===== src/rtl/ps2_host_tx.sv =====
// ps2_host_tx: queued PS/2 host-to-device transmitter with request-to-send inhibit,
// deglitched clock, device-ACK check and watchdog.
module ps2_host_tx #(
    parameter int FIFO_DEPTH     = 4,
    parameter int INHIBIT_CYCLES = 5000,
    parameter int TIMEOUT_CYCLES = 750000,
    parameter int FILTER_LEN     = 8
) (
    input  logic       clk,
    input  logic       reset,
    input  logic       wr_ps2,
    input  logic [7:0] din,
    input  logic       ps2_c_in,
    input  logic       ps2_d_in,
    output logic       ps2_c_out,
    output logic       ps2_d_out,
    output logic       tx_idle,
    output logic       tx_done,
    output logic       tx_err,
    output logic       fifo_full,
    output logic       fifo_empty
);
    localparam int AW = $clog2(FIFO_DEPTH);
    localparam int IW = $clog2(INHIBIT_CYCLES + 1);
    localparam int TW = $clog2(TIMEOUT_CYCLES + 1);

    typedef enum logic [2:0] {IDLE, RTS, SEND, ACK, WAIT} state_t;

    state_t                r_state, w_next;
    logic [7:0]            r_mem [FIFO_DEPTH];
    logic [AW-1:0]         r_wptr, r_rptr;
    logic [AW:0]           r_count;
    logic [FILTER_LEN-1:0] r_filt;
    logic                  r_fclk;
    logic [IW-1:0]         r_inh;
    logic [TW-1:0]         r_wdog;
    logic [3:0]            r_n;
    logic [9:0]            r_frame;
    logic                  r_dout, r_done, r_err;
    logic                  w_fclk, w_fall, w_pop, w_push, w_inh_last, w_timeout, w_ok;
    logic [7:0]            w_head;

    assign fifo_full  = r_count == (AW+1)'(FIFO_DEPTH);
    assign fifo_empty = r_count == '0;
    assign w_pop      = r_state == IDLE && !fifo_empty;
    assign w_push     = wr_ps2 && (!fifo_full || w_pop);
    assign w_head     = r_mem[r_rptr];
    assign w_fclk     = &r_filt ? 1'b1 : ~|r_filt ? 1'b0 : r_fclk;
    assign w_fall     = r_fclk && !w_fclk;
    assign w_inh_last = r_inh == IW'(INHIBIT_CYCLES - 1);
    assign w_timeout  = r_wdog == TW'(TIMEOUT_CYCLES - 1);
    assign w_ok       = r_state == WAIT && r_fclk && ps2_d_in;
    assign tx_done    = r_done;
    assign tx_err     = r_err;

    // Queue storage needs no reset: the pointers and count define validity.
    always_ff @(posedge clk)
        if (w_push) r_mem[r_wptr] <= din;

    always_ff @(posedge clk or negedge reset)
        if (!reset) begin
            r_wptr  <= '0;
            r_rptr  <= '0;
            r_count <= '0;
            r_filt  <= '1;
            r_fclk  <= 1'b1;
        end else begin
            if (w_push) r_wptr <= r_wptr + AW'(1);
            if (w_pop) r_rptr <= r_rptr + AW'(1);
            r_count <= r_count + (AW+1)'(w_push) - (AW+1)'(w_pop);
            r_filt  <= {r_filt[FILTER_LEN-2:0], ps2_c_in};
            r_fclk  <= w_fclk;
        end

    always_ff @(posedge clk or negedge reset)
        if (!reset) r_state <= IDLE;
        else r_state <= w_next;

    // Normal frame progress takes priority over the watchdog in the same cycle.
    always_comb begin
        w_next = r_state;
        case (r_state)
            IDLE:    if (!fifo_empty) w_next = RTS;
            RTS:     if (w_inh_last) w_next = SEND;
            SEND:    if (w_fall && r_n == 4'd9) w_next = ACK;
                     else if (w_timeout) w_next = IDLE;
            ACK:     if (w_fall) w_next = ps2_d_in ? IDLE : WAIT;
                     else if (w_timeout) w_next = IDLE;
            WAIT:    if (w_ok || w_timeout) w_next = IDLE;
            default: w_next = IDLE;
        endcase
    end

    always_ff @(posedge clk or negedge reset)
        if (!reset) begin
            r_inh   <= '0;
            r_wdog  <= '0;
            r_n     <= '0;
            r_frame <= '1;
            r_dout  <= 1'b1;
            r_done  <= 1'b0;
            r_err   <= 1'b0;
        end else begin
            r_inh  <= r_state == RTS ? r_inh + IW'(1) : '0;
            r_wdog <= r_state inside {SEND, ACK, WAIT} ? r_wdog + TW'(1) : '0;
            r_done <= w_ok;
            r_err  <= r_state inside {SEND, ACK, WAIT} && w_next == IDLE && !w_ok;
            if (w_pop) begin
                r_frame <= {1'b1, ~^w_head, w_head};
                r_n     <= '0;
            end
            if (r_state == RTS && w_inh_last) r_dout <= 1'b0;
            else if (r_state == SEND && w_fall) begin
                r_dout  <= r_frame[0];
                r_frame <= {1'b1, r_frame[9:1]};
                r_n     <= r_n + 4'd1;
            end
        end

    // Data is pulled low on the final inhibit cycle to signal the start bit.
    always_comb begin
        ps2_c_out = r_state != RTS;
        ps2_d_out = r_state == RTS ? !w_inh_last : r_state == SEND ? r_dout : 1'b1;
        tx_idle   = r_state == IDLE;
    end
endmodule


===== config.mk =====
export PLATFORM = asap7
export DESIGN_NAME = ps2_host_tx
export DESIGN_NICKNAME = d
export VERILOG_FILES = /design/src/rtl/ps2_host_tx.sv
export SDC_FILE = /design/constraint.sdc
export NUM_CORES = 1
export LEC_CHECK = 0
export ABC_AREA = 1
export BUFFER_PORTS_ARGS = -buffer_cell BUFx3_ASAP7_75t_R
export CAP_MARGIN = 10
export CORE_MARGIN = 3
export CORE_UTILIZATION = 29
export CORNER = BC
export CTS_CLUSTER_DIAMETER = 30
export DETAILED_ROUTE_END_ITERATION = 6
export SLEW_MARGIN = 40
export SYNTH_ARGS = -nofsm -noshare
export SYNTH_HDL_FRONTEND = slang
export SYNTH_SLANG_ARGS = --single-unit

===== constraint.sdc =====
# times in ps, capacitances in fF
create_clock -name clk -period 450 [get_ports clk]
set_clock_uncertainty 10 [all_clocks]
set_input_delay 22.5 -clock clk [delete_from_list [all_inputs] [get_ports clk]]
set_output_delay 22.5 -clock clk [all_outputs]
set_load 0.5 [all_outputs]

===== asap7_excerpts/config.mk =====
# From asap7/config.mk (excerpt)
# A value set with ?= is a default, which the design's own settings replace.
export DONT_USE_CELLS          = *x1p*_ASAP7* *xp*_ASAP7*
export DONT_USE_CELLS          += SDF* ICG*
export IO_PLACER_H             ?= M4
export IO_PLACER_V             ?= M5
export PLACE_DENSITY ?= 0.60
export MIN_ROUTING_LAYER       ?= M2
export MIN_CLK_ROUTING_LAYER   ?= M4
export MAX_ROUTING_LAYER       ?= M7

===== asap7_excerpts/tech.lef =====
# From asap7/lef/asap7_tech_1x_201209.lef (excerpt)
LAYER M1
  TYPE ROUTING ;
  DIRECTION VERTICAL ;
  PITCH 0.036 ;
  WIDTH 0.018 ;
END M1
LAYER M2
  TYPE ROUTING ;
  DIRECTION HORIZONTAL ;
  WIDTH 0.018 ;
  PITCH 0.045 0.036 ;
END M2
LAYER M3
  TYPE ROUTING ;
  DIRECTION VERTICAL ;
  PITCH 0.036 ;
  WIDTH 0.018 ;
END M3
LAYER M4
  TYPE ROUTING ;
  DIRECTION HORIZONTAL ;
  PITCH 0.048 ;
  WIDTH 0.024 ;
END M4
LAYER M5
  TYPE ROUTING ;
  DIRECTION VERTICAL ;
  PITCH 0.048 ;
  WIDTH 0.024 ;
END M5
LAYER M6
  TYPE ROUTING ;
  DIRECTION HORIZONTAL ;
  PITCH 0.064 ;
  WIDTH 0.032 ;
END M6
LAYER M7
  TYPE ROUTING ;
  DIRECTION VERTICAL ;
  PITCH 0.064 ;
  WIDTH 0.032 ;
  TYPE ROUTING ;
  DIRECTION VERTICAL ;
END M7
# From asap7/lef/asap7sc7p5t_28_R_1x_220121a.lef (excerpt)
SITE asap7sc7p5t
  CLASS CORE ;
  SIZE 0.054 BY 0.270 ;
END asap7sc7p5t

===== asap7_excerpts/setRC.tcl =====
# From asap7/setRC.tcl (excerpt)
# Resistance in kohm and capacitance in fF, per um of wire. Final timing uses extracted values instead.
set_layer_rc -layer M2 -resistance 4.62311E-02 -capacitance 1.84542E-01
set_layer_rc -layer M3 -resistance 3.63251E-02 -capacitance 1.53955E-01
set_layer_rc -layer M4 -resistance 2.03083E-02 -capacitance 1.89434E-01
set_layer_rc -layer M5 -resistance 1.93005E-02 -capacitance 1.71593E-01
set_layer_rc -layer M6 -resistance 1.18619E-02 -capacitance 1.76146E-01
set_layer_rc -layer M7 -resistance 1.25311E-02 -capacitance 1.47030E-01
set_wire_rc -signal -resistance 3.23151E-02 -capacitance 1.73323E-01
set_wire_rc -clock -resistance 5.13971E-02 -capacitance 1.44549E-01

===== asap7_excerpts/cells.lib =====
/* Parts of the Liberty data used for synthesis and timing (excerpt, values as in the source).
   Cells: for some kinds of gate, the type with the most total area after synthesis of run 1. Some
   cells of the worst setup path after layout of run 1 are included. Some of that path's arcs have
   their delay table, with only the index points near the path's slews and loads. The other tables
   are samples, cut to their first index points. Units and nominal conditions, the same in each
   file, are given once. Other cells, attributes and tables are omitted. */
/* asap7/lib/NLDM/asap7sc7p5t_AO_RVT_FF_nldm_211120.lib.gz */
library (asap7sc7p5t_AO_RVT_FF_nldm_211120) {
  delay_model : table_lookup;
  capacitive_load_unit (1,ff);
  leakage_power_unit : "1pW";
  time_unit : "1ps";
  voltage_unit : "1V";
  nom_temperature : 0;
  nom_voltage : 0.77;
  operating_conditions (PVT_0P77V_0C) {
    process : 1;
    temperature : 0;
    voltage : 0.77;
  }
  cell (AO21x1_ASAP7_75t_R) {
    area : 0.08748;
    leakage_power () {
      value : 82.0151;
    }
    pin (Y) {
      direction : output;
      function : "(A1 * A2) + (B)";
    }
    pin (A1) {
      direction : input;
      capacitance : 0.620008;
    }
    pin (A2) {
      direction : input;
      capacitance : 0.634173;
    }
    pin (B) {
      direction : input;
      capacitance : 0.634463;
    }
  }
}
/* asap7/lib/NLDM/asap7sc7p5t_INVBUF_RVT_FF_nldm_220122.lib.gz */
library (asap7sc7p5t_INVBUF_RVT_FF_nldm_211120) {
  lu_table_template (delay_template_7x7_x1) {
    variable_1 : input_net_transition;
    variable_2 : total_output_net_capacitance;
  }
  cell (INVx3_ASAP7_75t_R) {
    area : 0.0729;
    pin (Y) {
      direction : output;
      function : "!A";
      timing () {
        related_pin : "A";
        timing_sense : negative_unate;
        timing_type : combinational;
        cell_rise (delay_template_7x7_x1) {
          index_1 ("5, 10, 20");
          index_2 ("1.44, 2.88, 5.76");
          values ( \
            "4.33433, 5.65107, 8.23892", \
            "5.52383, 7.24391, 9.95335", \
            "7.22276, 9.47072, 13.0249" \
          );
        }
      }
    }
    pin (A) {
      direction : input;
      capacitance : 1.95945;
    }
  }
}
/* asap7/lib/NLDM/asap7sc7p5t_OA_RVT_FF_nldm_211120.lib.gz */
library (asap7sc7p5t_OA_RVT_FF_nldm_211120) {
  cell (OAI21x1_ASAP7_75t_R) {
    area : 0.11664;
    leakage_power () {
      value : 91.5746;
    }
    pin (Y) {
      direction : output;
      function : "(!A1 * !A2) + (!B)";
    }
    pin (A1) {
      direction : input;
      capacitance : 1.23921;
    }
    pin (A2) {
      direction : input;
      capacitance : 1.07892;
    }
    pin (B) {
      direction : input;
      capacitance : 1.37889;
    }
  }
}
/* asap7/lib/NLDM/asap7sc7p5t_SIMPLE_RVT_FF_nldm_211120.lib.gz */
library (asap7sc7p5t_SIMPLE_RVT_FF_nldm_250407) {
  lu_table_template (delay_template_7x7) {
    variable_1 : input_net_transition;
    variable_2 : total_output_net_capacitance;
  }
  power_lut_template (power_template_7x7) {
    variable_1 : input_transition_time;
    variable_2 : total_output_net_capacitance;
  }
  cell (AND3x4_ASAP7_75t_R) {
    area : 0.20412;
    pin (Y) {
      direction : output;
      function : "(A * B * C)";
      timing () {
        related_pin : "B";
        timing_sense : positive_unate;
        timing_type : combinational;
        cell_fall (delay_template_7x7) {
          index_1 ("20, 40, 80");
          index_2 ("2.88, 5.76");
          values ( \
            "23.7118, 26.1985", \
            "29.7758, 32.3238", \
            "38.5583, 41.3224" \
          );
        }
      }
    }
    pin (A) {
      direction : input;
      capacitance : 1.08526;
    }
    pin (B) {
      direction : input;
      capacitance : 1.04071;
    }
    pin (C) {
      direction : input;
      capacitance : 1.07619;
    }
  }
  cell (NAND2x1_ASAP7_75t_R) {
    area : 0.08748;
    cell_leakage_power : 73.0228;
    leakage_power () {
      value : 73.0228;
    }
    pin (Y) {
      direction : output;
      function : "(!A) + (!B)";
    }
    pin (A) {
      direction : input;
      capacitance : 1.07898;
    }
    pin (B) {
      direction : input;
      capacitance : 1.08055;
    }
  }
  cell (NOR2x1_ASAP7_75t_R) {
    area : 0.08748;
    cell_leakage_power : 45.8729;
    leakage_power () {
      value : 45.8729;
    }
    pin (Y) {
      direction : output;
      function : "(!A * !B)";
      timing () {
        related_pin : "B";
        timing_sense : negative_unate;
        timing_type : combinational;
        cell_fall (delay_template_7x7) {
          index_1 ("5, 10, 20");
          index_2 ("1.44, 2.88, 5.76, 11.52, 23.04, 46.08");
          values ( \
            "7.58798, 11.061, 17.8188, 31.1867, 57.8425, 111.108", \
            "9.07232, 12.5792, 19.3799, 32.7821, 59.4597, 112.744", \
            "11.4265, 15.6103, 22.5113, 35.9617, 62.696, 115.993" \
          );
        }
      }
      internal_power () {
        related_pin : "B";
        rise_power (power_template_7x7) {
          index_1 ("5, 10, 20");
          index_2 ("0.72, 1.44, 2.88");
          values ( \
            "0.582777, 0.596245, 0.607077", \
            "0.567803, 0.578972, 0.593691", \
            "0.565157, 0.570824, 0.580211" \
          );
        }
      }
    }
    pin (A) {
      direction : input;
      capacitance : 1.08944;
    }
    pin (B) {
      direction : input;
      capacitance : 1.10419;
    }
  }
  cell (XOR2x2_ASAP7_75t_R) {
    area : 0.16038;
    pin (Y) {
      direction : output;
      function : "(A * !B) + (!A * B)";
      timing () {
        related_pin : "B";
        timing_sense : non_unate;
        timing_type : combinational;
        cell_rise (delay_template_7x7) {
          index_1 ("20, 40, 80");
          index_2 ("1.44, 2.88");
          values ( \
            "28.3523, 30.9757", \
            "32.7811, 35.3928", \
            "39.2371, 41.8523" \
          );
        }
      }
    }
    pin (A) {
      direction : input;
      capacitance : 0.995826;
    }
    pin (B) {
      direction : input;
      capacitance : 1.08174;
    }
  }
}
/* asap7/lib/NLDM/asap7sc7p5t_SEQ_RVT_FF_nldm_220123.lib */
library (asap7sc7p5t_SEQ_RVT_FF_nldm_220123) {
  power_lut_template (passive_power_template_7x1) {
    variable_1 : input_transition_time;
  }
  cell (DFFASRHQNx1_ASAP7_75t_R) {
    area : 0.37908;
    leakage_power () {
      value : 190.671;
    }
    pin (QN) {
      direction : output;
      function : "IQN";
    }
    pin (CLK) {
      direction : input;
      capacitance : 0.503152;
      internal_power () {
        when : "(!D * !RESETN * !SETN * !QN)";
        rise_power (passive_power_template_7x1) {
          index_1 ("5, 10");
          values ( \
            "0.3345, 0.32966" \
          );
        }
      }
    }
    pin (D) {
      direction : input;
      capacitance : 0.623429;
    }
    pin (RESETN) {
      direction : input;
      capacitance : 0.802909;
    }
    pin (SETN) {
      direction : input;
      capacitance : 1.16446;
    }
    ff (IQN,IQNN) {
      clear : "!SETN";
      clocked_on : "CLK";
      next_state : "!D";
      preset : "!RESETN";
    }
  }
}

=== Word level (Yosys, flattened, before mapping) ===
Memories as Yosys holds them, arrays and structs flattened.
Cells that the tools add are included.

* Add/subtract/negate cells: 7
* Multipliers: 0
* Divide/modulo/power cells: 0
* $lt $le $gt $ge: 0
* Eq/ne operators: 9
* Shifts and indexed selects: 0
* Muxes and demuxes: 24
* Bitwise gates (word level): 0
* Reductions and logical operators: 25

{| class="wikitable"
|+ Operators with widths
! operator !! number
|-
| 10-bit 2-to-1 mux || 3
|-
| 3-bit 2-to-1 mux || 7
|-
| 20-bit by 1-bit adder with 20-bit output, second input constant || 1
|-
| 20-bit equality test, second input constant || 1
|-
| 20-bit 2-to-1 mux || 1
|-
| 3-bit case mux with 5 select lines || 1
|-
| 13-bit by 1-bit adder with 13-bit output, second input constant || 1
|-
| 13-bit equality test, second input constant || 1
|-
| 13-bit 2-to-1 mux || 1
|-
| 4-bit 2-to-1 mux || 3
|-
| 1-bit logical AND || 10
|-
| 3-bit zero test || 3
|-
| 1-bit 2-to-1 mux || 8
|-
| 8-bit AND reduction || 1
|-
| 8-bit OR reduction || 1
|-
| 8-bit XNOR reduction || 1
|-
| 3-bit by 2-bit equality test with 1-bit output, second input constant || 2
|-
| 3-bit equality test, second input constant || 2
|-
| 1-bit zero test || 5
|-
| 2-bit by 1-bit adder with 2-bit output, second input constant || 2
|-
| 4-bit by 1-bit adder with 4-bit output, second input constant || 1
|-
| 4-bit equality test, second input constant || 1
|-
| 3-bit by 1-bit adder with 3-bit output || 1
|-
| 3-bit by 1-bit equality test with 1-bit output, second input constant || 1
|-
| other kinds (5) || 6
|}

* Register bits: 69
* Bits in latches: 0
* Memory bits (writable): 32
* Bits in read-only memories: 0
* Input bits: 13
* Output and inout port bits: 7
* Word-level logic and storage cells: 79
* Memories: 1

{| class="wikitable"
|+ Memories
! memory !! depth !! bits a word !! rd ports !! clocked after memory_dff !! wr ports !! line !! source
|-
| r_mem || 4 || 8 || 1 || 0 || 1 || 30 || <nowiki>logic [7:0] r_mem [FIFO_DEPTH];</nowiki>
|}

=== Logic depth before layout (Yosys ltp) ===
Gate-level depths: netlist of run 1.

* Word-level depth: 11
* Mapped depth: 10

=== Least setup slack after synthesis of run 1 ===
Ideal clock, no wire load.

* Kind: reg-to-reg
* Start point: register r_state[2]
* End point: register r_count[2]
* Library setup time: 14.7 ps
* Arrival: 201.2 ps
* Slack: 224.1 ps
* Cell stages (with the launch flop): 9
* Cell sequence: DFFASRHQNx1 AND3x4 INVx3 NOR2x1 INVx1 XOR2x2 NOR2x1 FAx1 XOR2x2

* Cells in the longest elaborated chain, start to end: 6

{| class="wikitable"
|+ Ends and longest elaborated chain
! element !! line !! source
|-
| from (decl) || 29 || <nowiki>state_t r_state, w_next;</nowiki>
|-
| from (signal assigned) || 77 || <nowiki>else r_state <= w_next;</nowiki>
|-
| 3-bit zero test * || n/a ||
|-
| via tx_idle || 17 || <nowiki>output logic tx_idle,</nowiki>
|-
| 1-bit logical AND * || 45 || <nowiki>assign w_pop = r_state == IDLE && !fifo_empty;</nowiki>
|-
| 1-bit logical OR || 46 || <nowiki>assign w_push = wr_ps2 && (!fifo_full || w_pop);</nowiki>
|-
| 1-bit logical AND || 46 ||
|-
| 3-bit by 1-bit adder with 3-bit output || 70 || <nowiki>r_count <= r_count + (AW+1)'(w_push) - (AW+1)'(w_pop);</nowiki>
|-
| 3-bit by 1-bit subtractor with 3-bit output * || 70 ||
|-
| to (signal assigned) || 70 ||
|-
| to (decl) || 32 || <nowiki>logic [AW:0] r_count;</nowiki>
|}

The timed path passes the listed nets; every way through them passes the cells marked *.
A chain may end at the register's enable or synchronous reset.

=== Final worst setup path of run 1 ===
* Start point: register r_state[2]
* End point: register r_count[2]

* Cells in the longest elaborated chain, start to end: 6

{| class="wikitable"
|+ Ends and longest elaborated chain
! element !! line
|-
| 3-bit zero test * || 45
|-
| 1-bit logical AND * || 45
|-
| 1-bit logical OR || 46
|-
| 1-bit logical AND || 46
|-
| 3-bit by 1-bit adder with 3-bit output || 70
|-
| 3-bit by 1-bit subtractor with 3-bit output * || 70
|}

Every way passes the cells marked *; elsewhere a longest branch is shown, timed or not.

=== Cells and area after synthesis of run 1, for the excerpt's cell types ===
{| class="wikitable"
|+ Cells by type
! cell !! number !! area of all instances (um2)
|-
| DFFASRHQNx1 || 69 || 26.157
|-
| NOR2x1 || 101 || 8.835
|-
| OAI21x1 || 40 || 4.666
|-
| AO21x1 || 42 || 3.674
|-
| NAND2x1 || 39 || 3.412
|-
| XOR2x2 || 12 || 1.925
|-
| AND3x4 || 1 || 0.204
|-
| INVx3 || 2 || 0.146
|-
| types not in the excerpt (28) || 238 || 29.116
|-
| total || 544 || 78.134
|}

=== Cell delays on the worst setup path of the routed design of run 1 ===
With extracted wires. A load is pins plus wire; the timer also models wire resistance, so a delay can differ from the table's value at that load.

* Kind: reg-to-reg
* Launch clock arrival: 51.6 ps

{| class="wikitable"
|+ Arcs
! cell !! arc !! edge in and out !! wire delay to the input (ps) !! input slew (ps) !! fanout !! output load (fF) !! cell delay (ps)
|-
| DFFASRHQNx1 || CLK to QN || rise to fall || 0.0 || 25.4 || 6 || 4.64 || 58.0
|-
| AND3x4 || B to Y || fall to fall || 0.1 || 37.2 || 2 || 2.82 || 28.8
|-
| INVx3 || A to Y || fall to rise || 0.3 || 9.1 || 2 || 2.32 || 6.3
|-
| NOR2x1 || B to Y || rise to fall || 0.1 || 7.4 || 13 || 12.16 || 31.4
|-
| INVx1 || A to Y || fall to rise || 1.4 || 69.8 || 4 || 4.85 || 34.6
|-
| XOR2x2 || B to Y || rise to rise || 0.2 || 46.6 || 2 || 2.26 || 35.3
|-
| NOR2x1 || B to Y || rise to fall || 0.1 || 12.0 || 1 || 1.83 || 10.4
|-
| FAx1 || CI to CON || fall to rise || 0.2 || 19.8 || 1 || 1.16 || 20.3
|-
| XOR2x2 || B to Y || rise to rise || 0.1 || 32.7 || 1 || 0.92 || 30.2
|}

* Arrival: 309.5 ps
* Data required time: 478.4 ps
* Slack: 168.9 ps

==> results of run 1 <==
==> routing by layer <==
layer	vias to the layer above	wire (um)	share of wire, %
M7	-	0	0
M6	0	0	0
M5	0	25	2.0
M4	21	76	6.2
M3	98	559	46
M2	2578	563	46
M1	1915	-	-
==> how the worst min path moves through the flow <==
| stage | startpoint | endpoint | slack (ps) | cells after the start |
|---|---|---|---|---|
| 2_1_floorplan | reset | r_dout | -13 | 0 |
| 3_3_place_gp | ps2_c_in | r_filt[0] | 13 | 1 |
| 3_5_place_dp | ps2_c_in | r_filt[0] | 13 | 1 |
| 4_1_cts | reset | r_inh[12] | 0.5 | 2 |
| 5_1_grt | ps2_c_in | r_filt[0] | 1 | 5 |
| 6_report | ps2_c_in | r_filt[0] | 4 | 5 |
==> Yosys cell counts (all sizes together), types with 2 or more instances <==
| master | instances |
|---|---|
| AOI21 | 16 |
| OA21 | 9 |
| AO22 | 3 |
| NAND2 | 42 |
| AND2 | 24 |
| DFFASRHQN | 69 |
| AND4 | 7 |
| NOR2 | 112 |
| XOR2 | 14 |
| DFFHQN | 32 |
| BUF | 14 |
| INV | 69 |
| NOR3 | 6 |
| NAND3 | 9 |
| OR2 | 2 |
| AND3 | 28 |
| AO21 | 42 |
| OAI21 | 40 |
==> cells in the final DEF, fill, tap and decap left out, types with 3 or more instances in the layout <==
cell	synthesis	layout
AO21x1	42	42
BUFx3	1	19
AND4x1	6	6
AND2x2	22	22
AO22x1	3	3
NAND2x1	39	39
INVx5	0	3
NAND3x1	9	9
NOR2x1	101	101
NOR3x1	6	6
NOR2x2	11	11
NAND2x2	3	3
BUFx4	0	9
TIEHIx1	1	69
DFFHQNx1	32	32
OA21x2	9	9
INVx2	5	5
XOR2x2	12	12
AOI21x1	16	16
OAI21x1	40	40
BUFx2	3	44
DFFASRHQNx1	69	69
INVx1	61	61
AND3x1	27	27
==> final cells by class <==
cell class	instances	area [um^2]
repair buffers	67	5.80
tie cells	69	3.02
well taps	118	3.44
clock buffers	9	0.919
fillers	1240	170
multi-input cells	359	37.0
flip-flops and latches	101	35.5
clock inverters	7	1.44
inverters	69	3.30
==> power groups by stage <==
stage          Clock [W]  Sequential (W)  Combinational (W)
3_5_place_dp           0        0.000573           0.000570
5_1_grt         0.000215        0.000557           0.000642
3_3_place_gp           0        0.000574           0.000564
6_report        0.000201        0.000549           0.000610
2_1_floorplan          0        0.000538           0.000590
4_1_cts         0.000205        0.000563           0.000594
==> worst max-delay path: stages (launching register included) <==
cell and delay, ps:
DFFASRHQNx1 58, AND3x4 29, INVx3 6, NOR2x1 31
INVx1 35, XOR2x2 35, NOR2x1 10, FAx1 20
XOR2x2 30
==> state kept, by name (all words and copies together), names as in the netlist <==
name     count
r_mem       32
r_wdog      20
r_inh       13
r_frame     10
r_filt       8
r_n          4
r_count      3
r_state      3
r_rptr       2
r_wptr       2
r_dout       1
r_fclk       1
tx_done      1
tx_err       1
==> kinds of logic after synthesis <==
family | after synthesis | share of synthesized area, %
AOI/OAI and AO/OA | 112 | 15.2
xor gates and xnor gates | 15 | 3.13
adders and majority gates | 1 | 0.261
buffers and inverters | 83 | 7.22
DFF | 101 | 45.4
other | 1 | 0.0560
and+or+nand+nor | 231 | 28.8
==> metrics by stage <==
stage / cell area (um^2) / util (%) / setup slack, ps / hold slack (ps) / total power [W]
after floorplan: 81.1 / - / 224 / -13.3 / 0.00113
after global placement: 83.9 / 32.2 / 172 / 12.8 / 0.00114
after detailed placement: 83.9 / 32.2 / 170 / 12.8 / 0.00114
after CTS: 89.1 / 34.2 / 168 / 0.542 / 0.00136
after global routing: 90.4 / 34.7 / 160 / 1.47 / 0.00141
final: 90.4 / 34.7 / 169 / 4.30 / 0.00136
==> out/qor.csv, run 1 <==
metric,value,unit
status,completed,
DRT iter0 DRCs,93,
Leakage,44.4,nW
part of the power in registers,40.4,%
root buffer cell,BUFx4,
Post-synth ARST share,68.3,%
CP arrival,309,ps
cells on worst reg2reg path,8,
Comb pwr share,44.9,%
Slew Limit Headroom,56.9,%
Final min period,281,ps
first-pass GRT wire length,2080,um
M2 Use GR,7.14,%
wire per inst,1.53,um
area share of the largest cell type after synthesis,33.5,%
drt via density,5.77,
Layout Cells excl Fill,799,
RSZ-0062 raised after global routing,no,
CP required,478,ps
synthesized area,78.1,um^2
Placer Congestion,0.495,
Clock Tree Buf Depth,2,
"Remaining Overflow, GRT",0,
R2R Setup Slk,169,ps
switching pwr,0.000540,W
H-tree Lvls,3,
top post-synthesis cells by area,"DFFASRHQNx1, DFFHQNx1, NOR2x1",
reg2reg start,r_state[2],
Die X,22.4,um
share of post-route cells with drive strength above 1,22.6,%
Critical Path Source Type,flip-flop,
M3 global-route usage,5.65,%
Worst Setup Path Type,reg -> reg,
internal power,0.000819,W
Final period util,62.5,%
Max Freq,3.56,GHz
final setup fails,0,
I/O pins,20,
"Warnings, synthesis",1,
TritonRoute pass-1 iters,3,
vias in the first global route,4443,
via count,4612,
CP Capture Type,flip-flop,
Max Slew Vio Count,0,
clock power share,14.8,%
starting density of the core,30.0,%
IO Port Bufs,19,
gate count of the mapped netlist,544,
Final Hold Violating Endpoints,0,
post-synth top area cell,DFFASRHQNx1,
Final HPWL DP,882,um
routed wire length,1220,um
CP startpoint,r_state[2],
Die Area,502,um^2
Cell variety after synth,36,
largest net degree at the start of global routing,70,
ANT nets after route,0,
#FFs+latches synth,101,
Layout area overhead,15.7,%
Total GRT Usage,3.04,%
# diodes,0,
worst setup path end,r_count[2],
switch share,39.7,%
CTS tree,done,
DRC violations left,0,
worst reg2reg endpoint,r_count[2],
Peak supply drop,0.00507,V
clock slew at reported path FFs,25,ps
clock buffer count from CTS,9,
Setup TNS,0,ps
"Avg Cell Area, Syn",0.144,um^2
clock latency at the later pin of the worst-skew pair,53,ps
Die Height,22.4,um
cell row count,59,
post-synthesis sequential area ratio,45.4,%
"Hold-fix buffers, CTS",40,
Resize count post-CTS,0,
Max-Cap Viols,0,
# nets final,690,
"Most Used Layer, Global Route",M2,
core area,261,um^2
Tightest Hold Check Type,in -> reg,
ys flop type,DFFASRHQNx1,
M4 Use GR,1.24,%
placed cells,735,
Setup Buffers After CTS,0,
PwrDens,15000,mW/mm^2
Critical Path Fanout Max,13,
worst slew pin tran,138,ps
CTS sink cnt,101,
Note: power is estimated with default switching activity, not from simulation.
==> inputs of run 2 (changes only) <==
Clock period 450 ps to 240 ps, I/O delays scaled along.
==> out/qor.csv, run 2 (same netlist as run 1, synthesis figures left out) <==
metric,value,unit,change
# nets final,711,,+3.0%
Largest register FFs,32,,unchanged
CTS tree,done,,
Clock Tree Buf Depth,2,,unchanged
CP Capture Type,primary output,,
IO Port Bufs,19,,unchanged
Setup TNS,0,ps,unchanged
final setup fails,0,,unchanged
Final min period,227,ps,
Hold Slack,3.23,ps,-1.07 ps
Final HPWL DP,896,um,+1.6%
PwrDens,28400,mW/mm^2,+89%
Layout area overhead,17.6,%,
Critical Path Fanout Max,5,,-8
Worst Setup Path Type,reg -> out,,
routed wire length,1240,um,+1.4%
# diodes,0,,unchanged
CTS sink cnt,101,,unchanged
Max Freq,4.40,GHz,
DRC violations left,0,,unchanged
most frequent cells in the layout,"NOR2x1, DFFASRHQNx1, TIEHIx1",,
Peak supply drop,0.0107,V,+110%
worst slew pin tran,160,ps,+21.6 ps
DRT iter0 DRCs,125,,+34%
first-pass GRT wire length,2080,um,about the same
wire per inst,1.51,um,-1.2%
Critical Path Source Type,flip-flop,,
Leakage,46.2,nW,+4.2%
vias in the first global route,4383,,-1.4%
Max-Cap Viols,0,,unchanged
Total GRT Usage,3.07,%,+0.028 points
core area,261,um^2,unchanged
cell row count,59,,unchanged
RSZ-0062 raised after global routing,no,,
ANT nets after route,0,,unchanged
fillcell total,1211,,-2.3%
CP arrival,205,ps,-104 ps
via count,4700,,+1.9%
Top reg by flops,r_mem,,
Die X,22.4,um,unchanged
clock slew at reported path FFs,24,ps,-2 ps
Final Instance Area,91.9,um^2,+1.7%
Final Hold Violating Endpoints,0,,unchanged
clock latency at the later pin of the worst-skew pair,53,ps,about the same
FF/Latch Area,35.5,um^2,unchanged
status,completed,,
Final period util,94.6,%,
dpl cell area,85.3,um^2,+1.7%
H-tree Lvls,3,,unchanged
largest net degree at the start of global routing,39,,-44%
area of the multi-input gates,37.0,um^2,about the same
"Remaining Overflow, GRT",0,,unchanged
Die Area,502,um^2,unchanged
Max Slew Vio Count,0,,unchanged
drt via density,5.73,,-0.70%
share of post-route cells with drive strength above 1,25.1,%,+2.5 points
I/O pins,20,,unchanged
"commonest non-fill, non-tap cell in the layout",NOR2x1,,
Placer Congestion,0.505,,+1.9%
starting density of the core,30.0,%,unchanged
TritonRoute pass-1 iters,2,,-1
clock buffer count from CTS,9,,unchanged
root buffer cell,BUFx4,,
CP required,218,ps,-260 ps
R2R Setup Slk,16,ps,-153 ps
Die Height,22.4,um,unchanged
Tightest Hold Check Type,in -> async,,
Slew Limit Headroom,50.1,%,-6.7 points
Regs by FF count,"r_mem (32), r_wdog (20), r_inh (13)",,
-- run 2: worst paths after layout --
check | start | to | cells past startpoint
max in group asynchronous | reset | r_frame[3] | 5
setup reg to reg | r_state[0] | r_count[2] | 9
hold reg to reg | r_filt[5] | r_filt[6] | 1
setup / recovery | r_inh[4] | ps2_d_out | 6
min in group clk | din[0] | r_mem[1][0] | 5
hold / removal | reset | r_inh[2] | 6
-- run 2: metal layers --
metal | GRT usage (%) | routed length (um) | vias up
M1 | - | - | 1956
M2 | 7.12 | 558 | 2615
M3 | 5.82 | 583 | 111
M4 | 1.30 | 77 | 18
M5 | 0.717 | 22 | 0
M6 | 0 | 0 | 0
M7 | 0 | 0 | -
-- run 2: per-stage QoR --
step           setup slack [ps]  power (W)  cells  util [%]
5_1_grt                    3.02    0.00271    820      35.3
3_3_place_gp               25.4    0.00215    748      32.7
3_5_place_dp               23.0    0.00215    748      32.7
6_report                   12.9    0.00261    820      35.3
2_1_floorplan              14.1    0.00211    612         -
4_1_cts                    7.20    0.00262    818      35.2
-- run 2: layout make-up --
| type | count | area share, % |
|---|---|---|
| multi-input cells | 359 | 40.2 |
| flip-flops and latches | 101 | 38.6 |
| repair buffers | 88 | 7.84 |
| well taps | 118 | 3.74 |
| inverters | 69 | 3.59 |
| tie cells | 69 | 3.28 |
| clock buffers | 10 | 1.48 |
| clock inverters | 6 | 1.21 |
-- run 2: power breakdown --
part | total, W | switching, W | internal [W]
sequential | 0.00101 | 0.000179 | 0.000826
combinational | 0.00117 | 0.000580 | 0.000595
clock | 0.000428 | 0.000256 | 0.000172
-- run 2: critical path, stage by stage (launching register included) --
cell	delay [ps]
DFFASRHQNx1	57
AND2x2	21
AND4x1	25
NAND3x1	12
INVx1	13
AOI21x1	10
BUFx3	15
-- run 2: what timing repair did --
| action | in CTS | in global routing |
|---|---|---|
| resized for setup | 1 | 0 |
| setup endpoints to repair | 1 | 1 |
| endpoints found under the hold margin | 79 | 0 |
| hold buffers | 54 | 0 |
| setup buffers | 0 | 2 |
| pin swaps | 1 | 0 |
==> inputs of run 3 (changes only) <==
Settings changed: CORE_ASPECT_RATIO set to 1.25, CORE_MARGIN 3 to not set, TNS_END_PERCENT set to 30.
==> out/qor.csv, run 3 (same netlist as run 1, synthesis figures left out) <==
metric,value,unit,change
part of the power in registers,38.6,%,about the same
wire per inst,1.45,um,-4.1%
Slew Limit Headroom,68.9,%,+19 points
switching pwr,0.000992,W,-2.2%
Tightest Hold Check Type,in -> reg,,
worst slew pin tran,99.4,ps,-60.2 ps
Top reg by flops,r_mem,,
Total GRT Usage,4.65,%,+1.6 points
CP startpoint,r_state[1],,
# diodes,0,,unchanged
switch share,38.4,%,-0.48 points
clock latency at the later pin of the worst-skew pair,52,ps,about the same
PwrDens,28200,mW/mm^2,-0.50%
DRT iter0 DRCs,52,,-58%
vias in the first global route,4580,,+4.5%
# nets final,707,,-0.56%
drt via density,5.62,,-1.9%
core area,265,um^2,+1.6%
root buffer cell,BUFx4,,
reg2reg start,r_state[1],,
R2R Setup Slk,12,ps,-4 ps
Critical Path Source Type,flip-flop,,
Comb pwr share,45.6,%,+0.6 points
IO Port Bufs,19,,unchanged
most frequent cells in the layout,"NOR2x1, DFFASRHQNx1, TIEHIx1",,
internal power,0.00159,W,-0.19%
share of post-route cells with drive strength above 1,24.5,%,-0.57 points
worst reg2reg endpoint,r_count[2],,
Layout area overhead,17.0,%,
Max Freq,4.39,GHz,-0.25%
H-tree Lvls,3,,unchanged
Max-Cap Viols,0,,unchanged
Largest register FFs,32,,unchanged
Setup TNS,0,ps,unchanged
wire length on M3,629,um,+7.9%
Final period util,94.9,%,+0.24 points
"Hold-fix buffers, CTS",52,,-3.7%
Max Slew Vio Count,0,,unchanged
Regs by FF count,"r_mem (32), r_wdog (20), r_inh (13)",,
cells on worst reg2reg path,8,,-1
via count,4676,,-0.51%
Critical Path Fanout Max,4,,-1
Worst Setup Path Type,reg -> reg,,
CP Capture Type,flip-flop,,
Die X,16.7,um,-26%
Setup Buffers After CTS,0,,unchanged
"commonest non-fill, non-tap cell in the layout",NOR2x1,,
fillcell total,1293,,+6.8%
ANT nets after route,0,,unchanged
M4 Wirelength,49,um,-36%
Leakage,45.5,nW,-1.5%
status,completed,,
final setup fails,0,,unchanged
TritonRoute pass-1 iters,3,,+1
first-pass GRT wire length,2080,um,about the same
routed wire length,1210,um,-2.7%
RSZ-0062 raised after global routing,no,,
DRC violations left,0,,unchanged
Resize count post-CTS,0,,-1
I/O pins,20,,unchanged
wl on M2,507,um,-9.1%
Peak supply drop,0.00777,V,-27%
CP required,268,ps,+50 ps
Final Hold Violating Endpoints,0,,unchanged
Final min period,228,ps,+0.574 ps
clock power share,15.8,%,-0.6 points
clock slew at reported path FFs,23,ps,about the same
CTS tree,done,,
Final HPWL DP,877,um,-2.2%
Clock Tree Buf Depth,2,,unchanged
Layout Utilization,34.5,%,-0.71 points
Die Height,20.4,um,-9.2%
largest net degree at the start of global routing,27,,-31%
FF/Latch Area,35.5,um^2,unchanged
clock buffer count from CTS,9,,unchanged
Die Area,339,um^2,-32%
"Remaining Overflow, GRT",0,,unchanged
CP arrival,256,ps,+50 ps
cell row count,67,,+14%
Placer Congestion,0.524,,+3.9%
worst setup path end,r_count[2],,
starting density of the core,29.5,%,-0.46 points
area of the multi-input gates,37.0,um^2,about the same
CTS sink cnt,101,,unchanged
run 3: layout make-up:
cell class                      instances  area share (%)
Timing Repair Buffer                   84            7.46
Inverter                               69            3.60
Tie cell                               69            3.30
Multi-Input combinational cell        359            40.4
Sequential cell                       101            38.8
Clock buffer                           11            1.61
Clock inverter                          5           0.526
Tap cell                              134            4.27
run 3: metrics by stage:
stage	total power, W	hold slack (ps)	instance area (um^2)	instances	setup slack [ps]
2_1_floorplan	0.00211	-23.8	81.1	612	14.1
3_3_place_gp	0.00215	2.34	85.7	764	18.4
3_5_place_dp	0.00216	2.31	85.7	764	16.2
4_1_cts	0.00261	0.336	91.4	832	9.38
5_1_grt	0.00268	0.316	91.4	832	2.35
6_report	0.00258	1.73	91.4	832	12.3
run 3: layer usage:
| layer | up-vias | global-route usage, % | share of wire [%] |
|---|---|---|---|
| M1 | 1948 | - | - |
| M2 | 2627 | 9.76 | 42 |
| M3 | 80 | 10.1 | 52 |
| M4 | 21 | 1.43 | 4.1 |
| M5 | 0 | 1.24 | 1.7 |
| M6 | 0 | 0 | 0 |
| M7 | - | 0 | 0 |
run 3: worst min path at each step:
stage	startpoint	to	slack, ps	depth (start not counted)
final	ps2_d_in	tx_done	2	5
after global routing	din[6]	r_mem[0][6]	0.3	5
after CTS	ps2_d_in	tx_done	0.3	5
after detailed placement	ps2_c_in	r_filt[0]	2	1
after global placement	ps2_c_in	r_filt[0]	2	1
after floorplan	reset	r_dout	-24	0
run 3: power by group through the flow:
stage                     logic [W]  registers [W]  clock network [W]
final                       0.00118       0.000996           0.000408
after global routing        0.00124        0.00101           0.000435
after CTS                   0.00119       0.000998           0.000419
after detailed placement    0.00114        0.00102                  0
after global placement      0.00113        0.00102                  0
after floorplan             0.00111        0.00101                  0
run 3: critical path: stages (launching register included):
cell	delay, ps
DFFASRHQNx1	53
AND3x4	28
INVx3	6
NOR2x1	8
INVx1	17
XOR2x2	32
NOR2x1	11
FAx1	20
XOR2x2	29
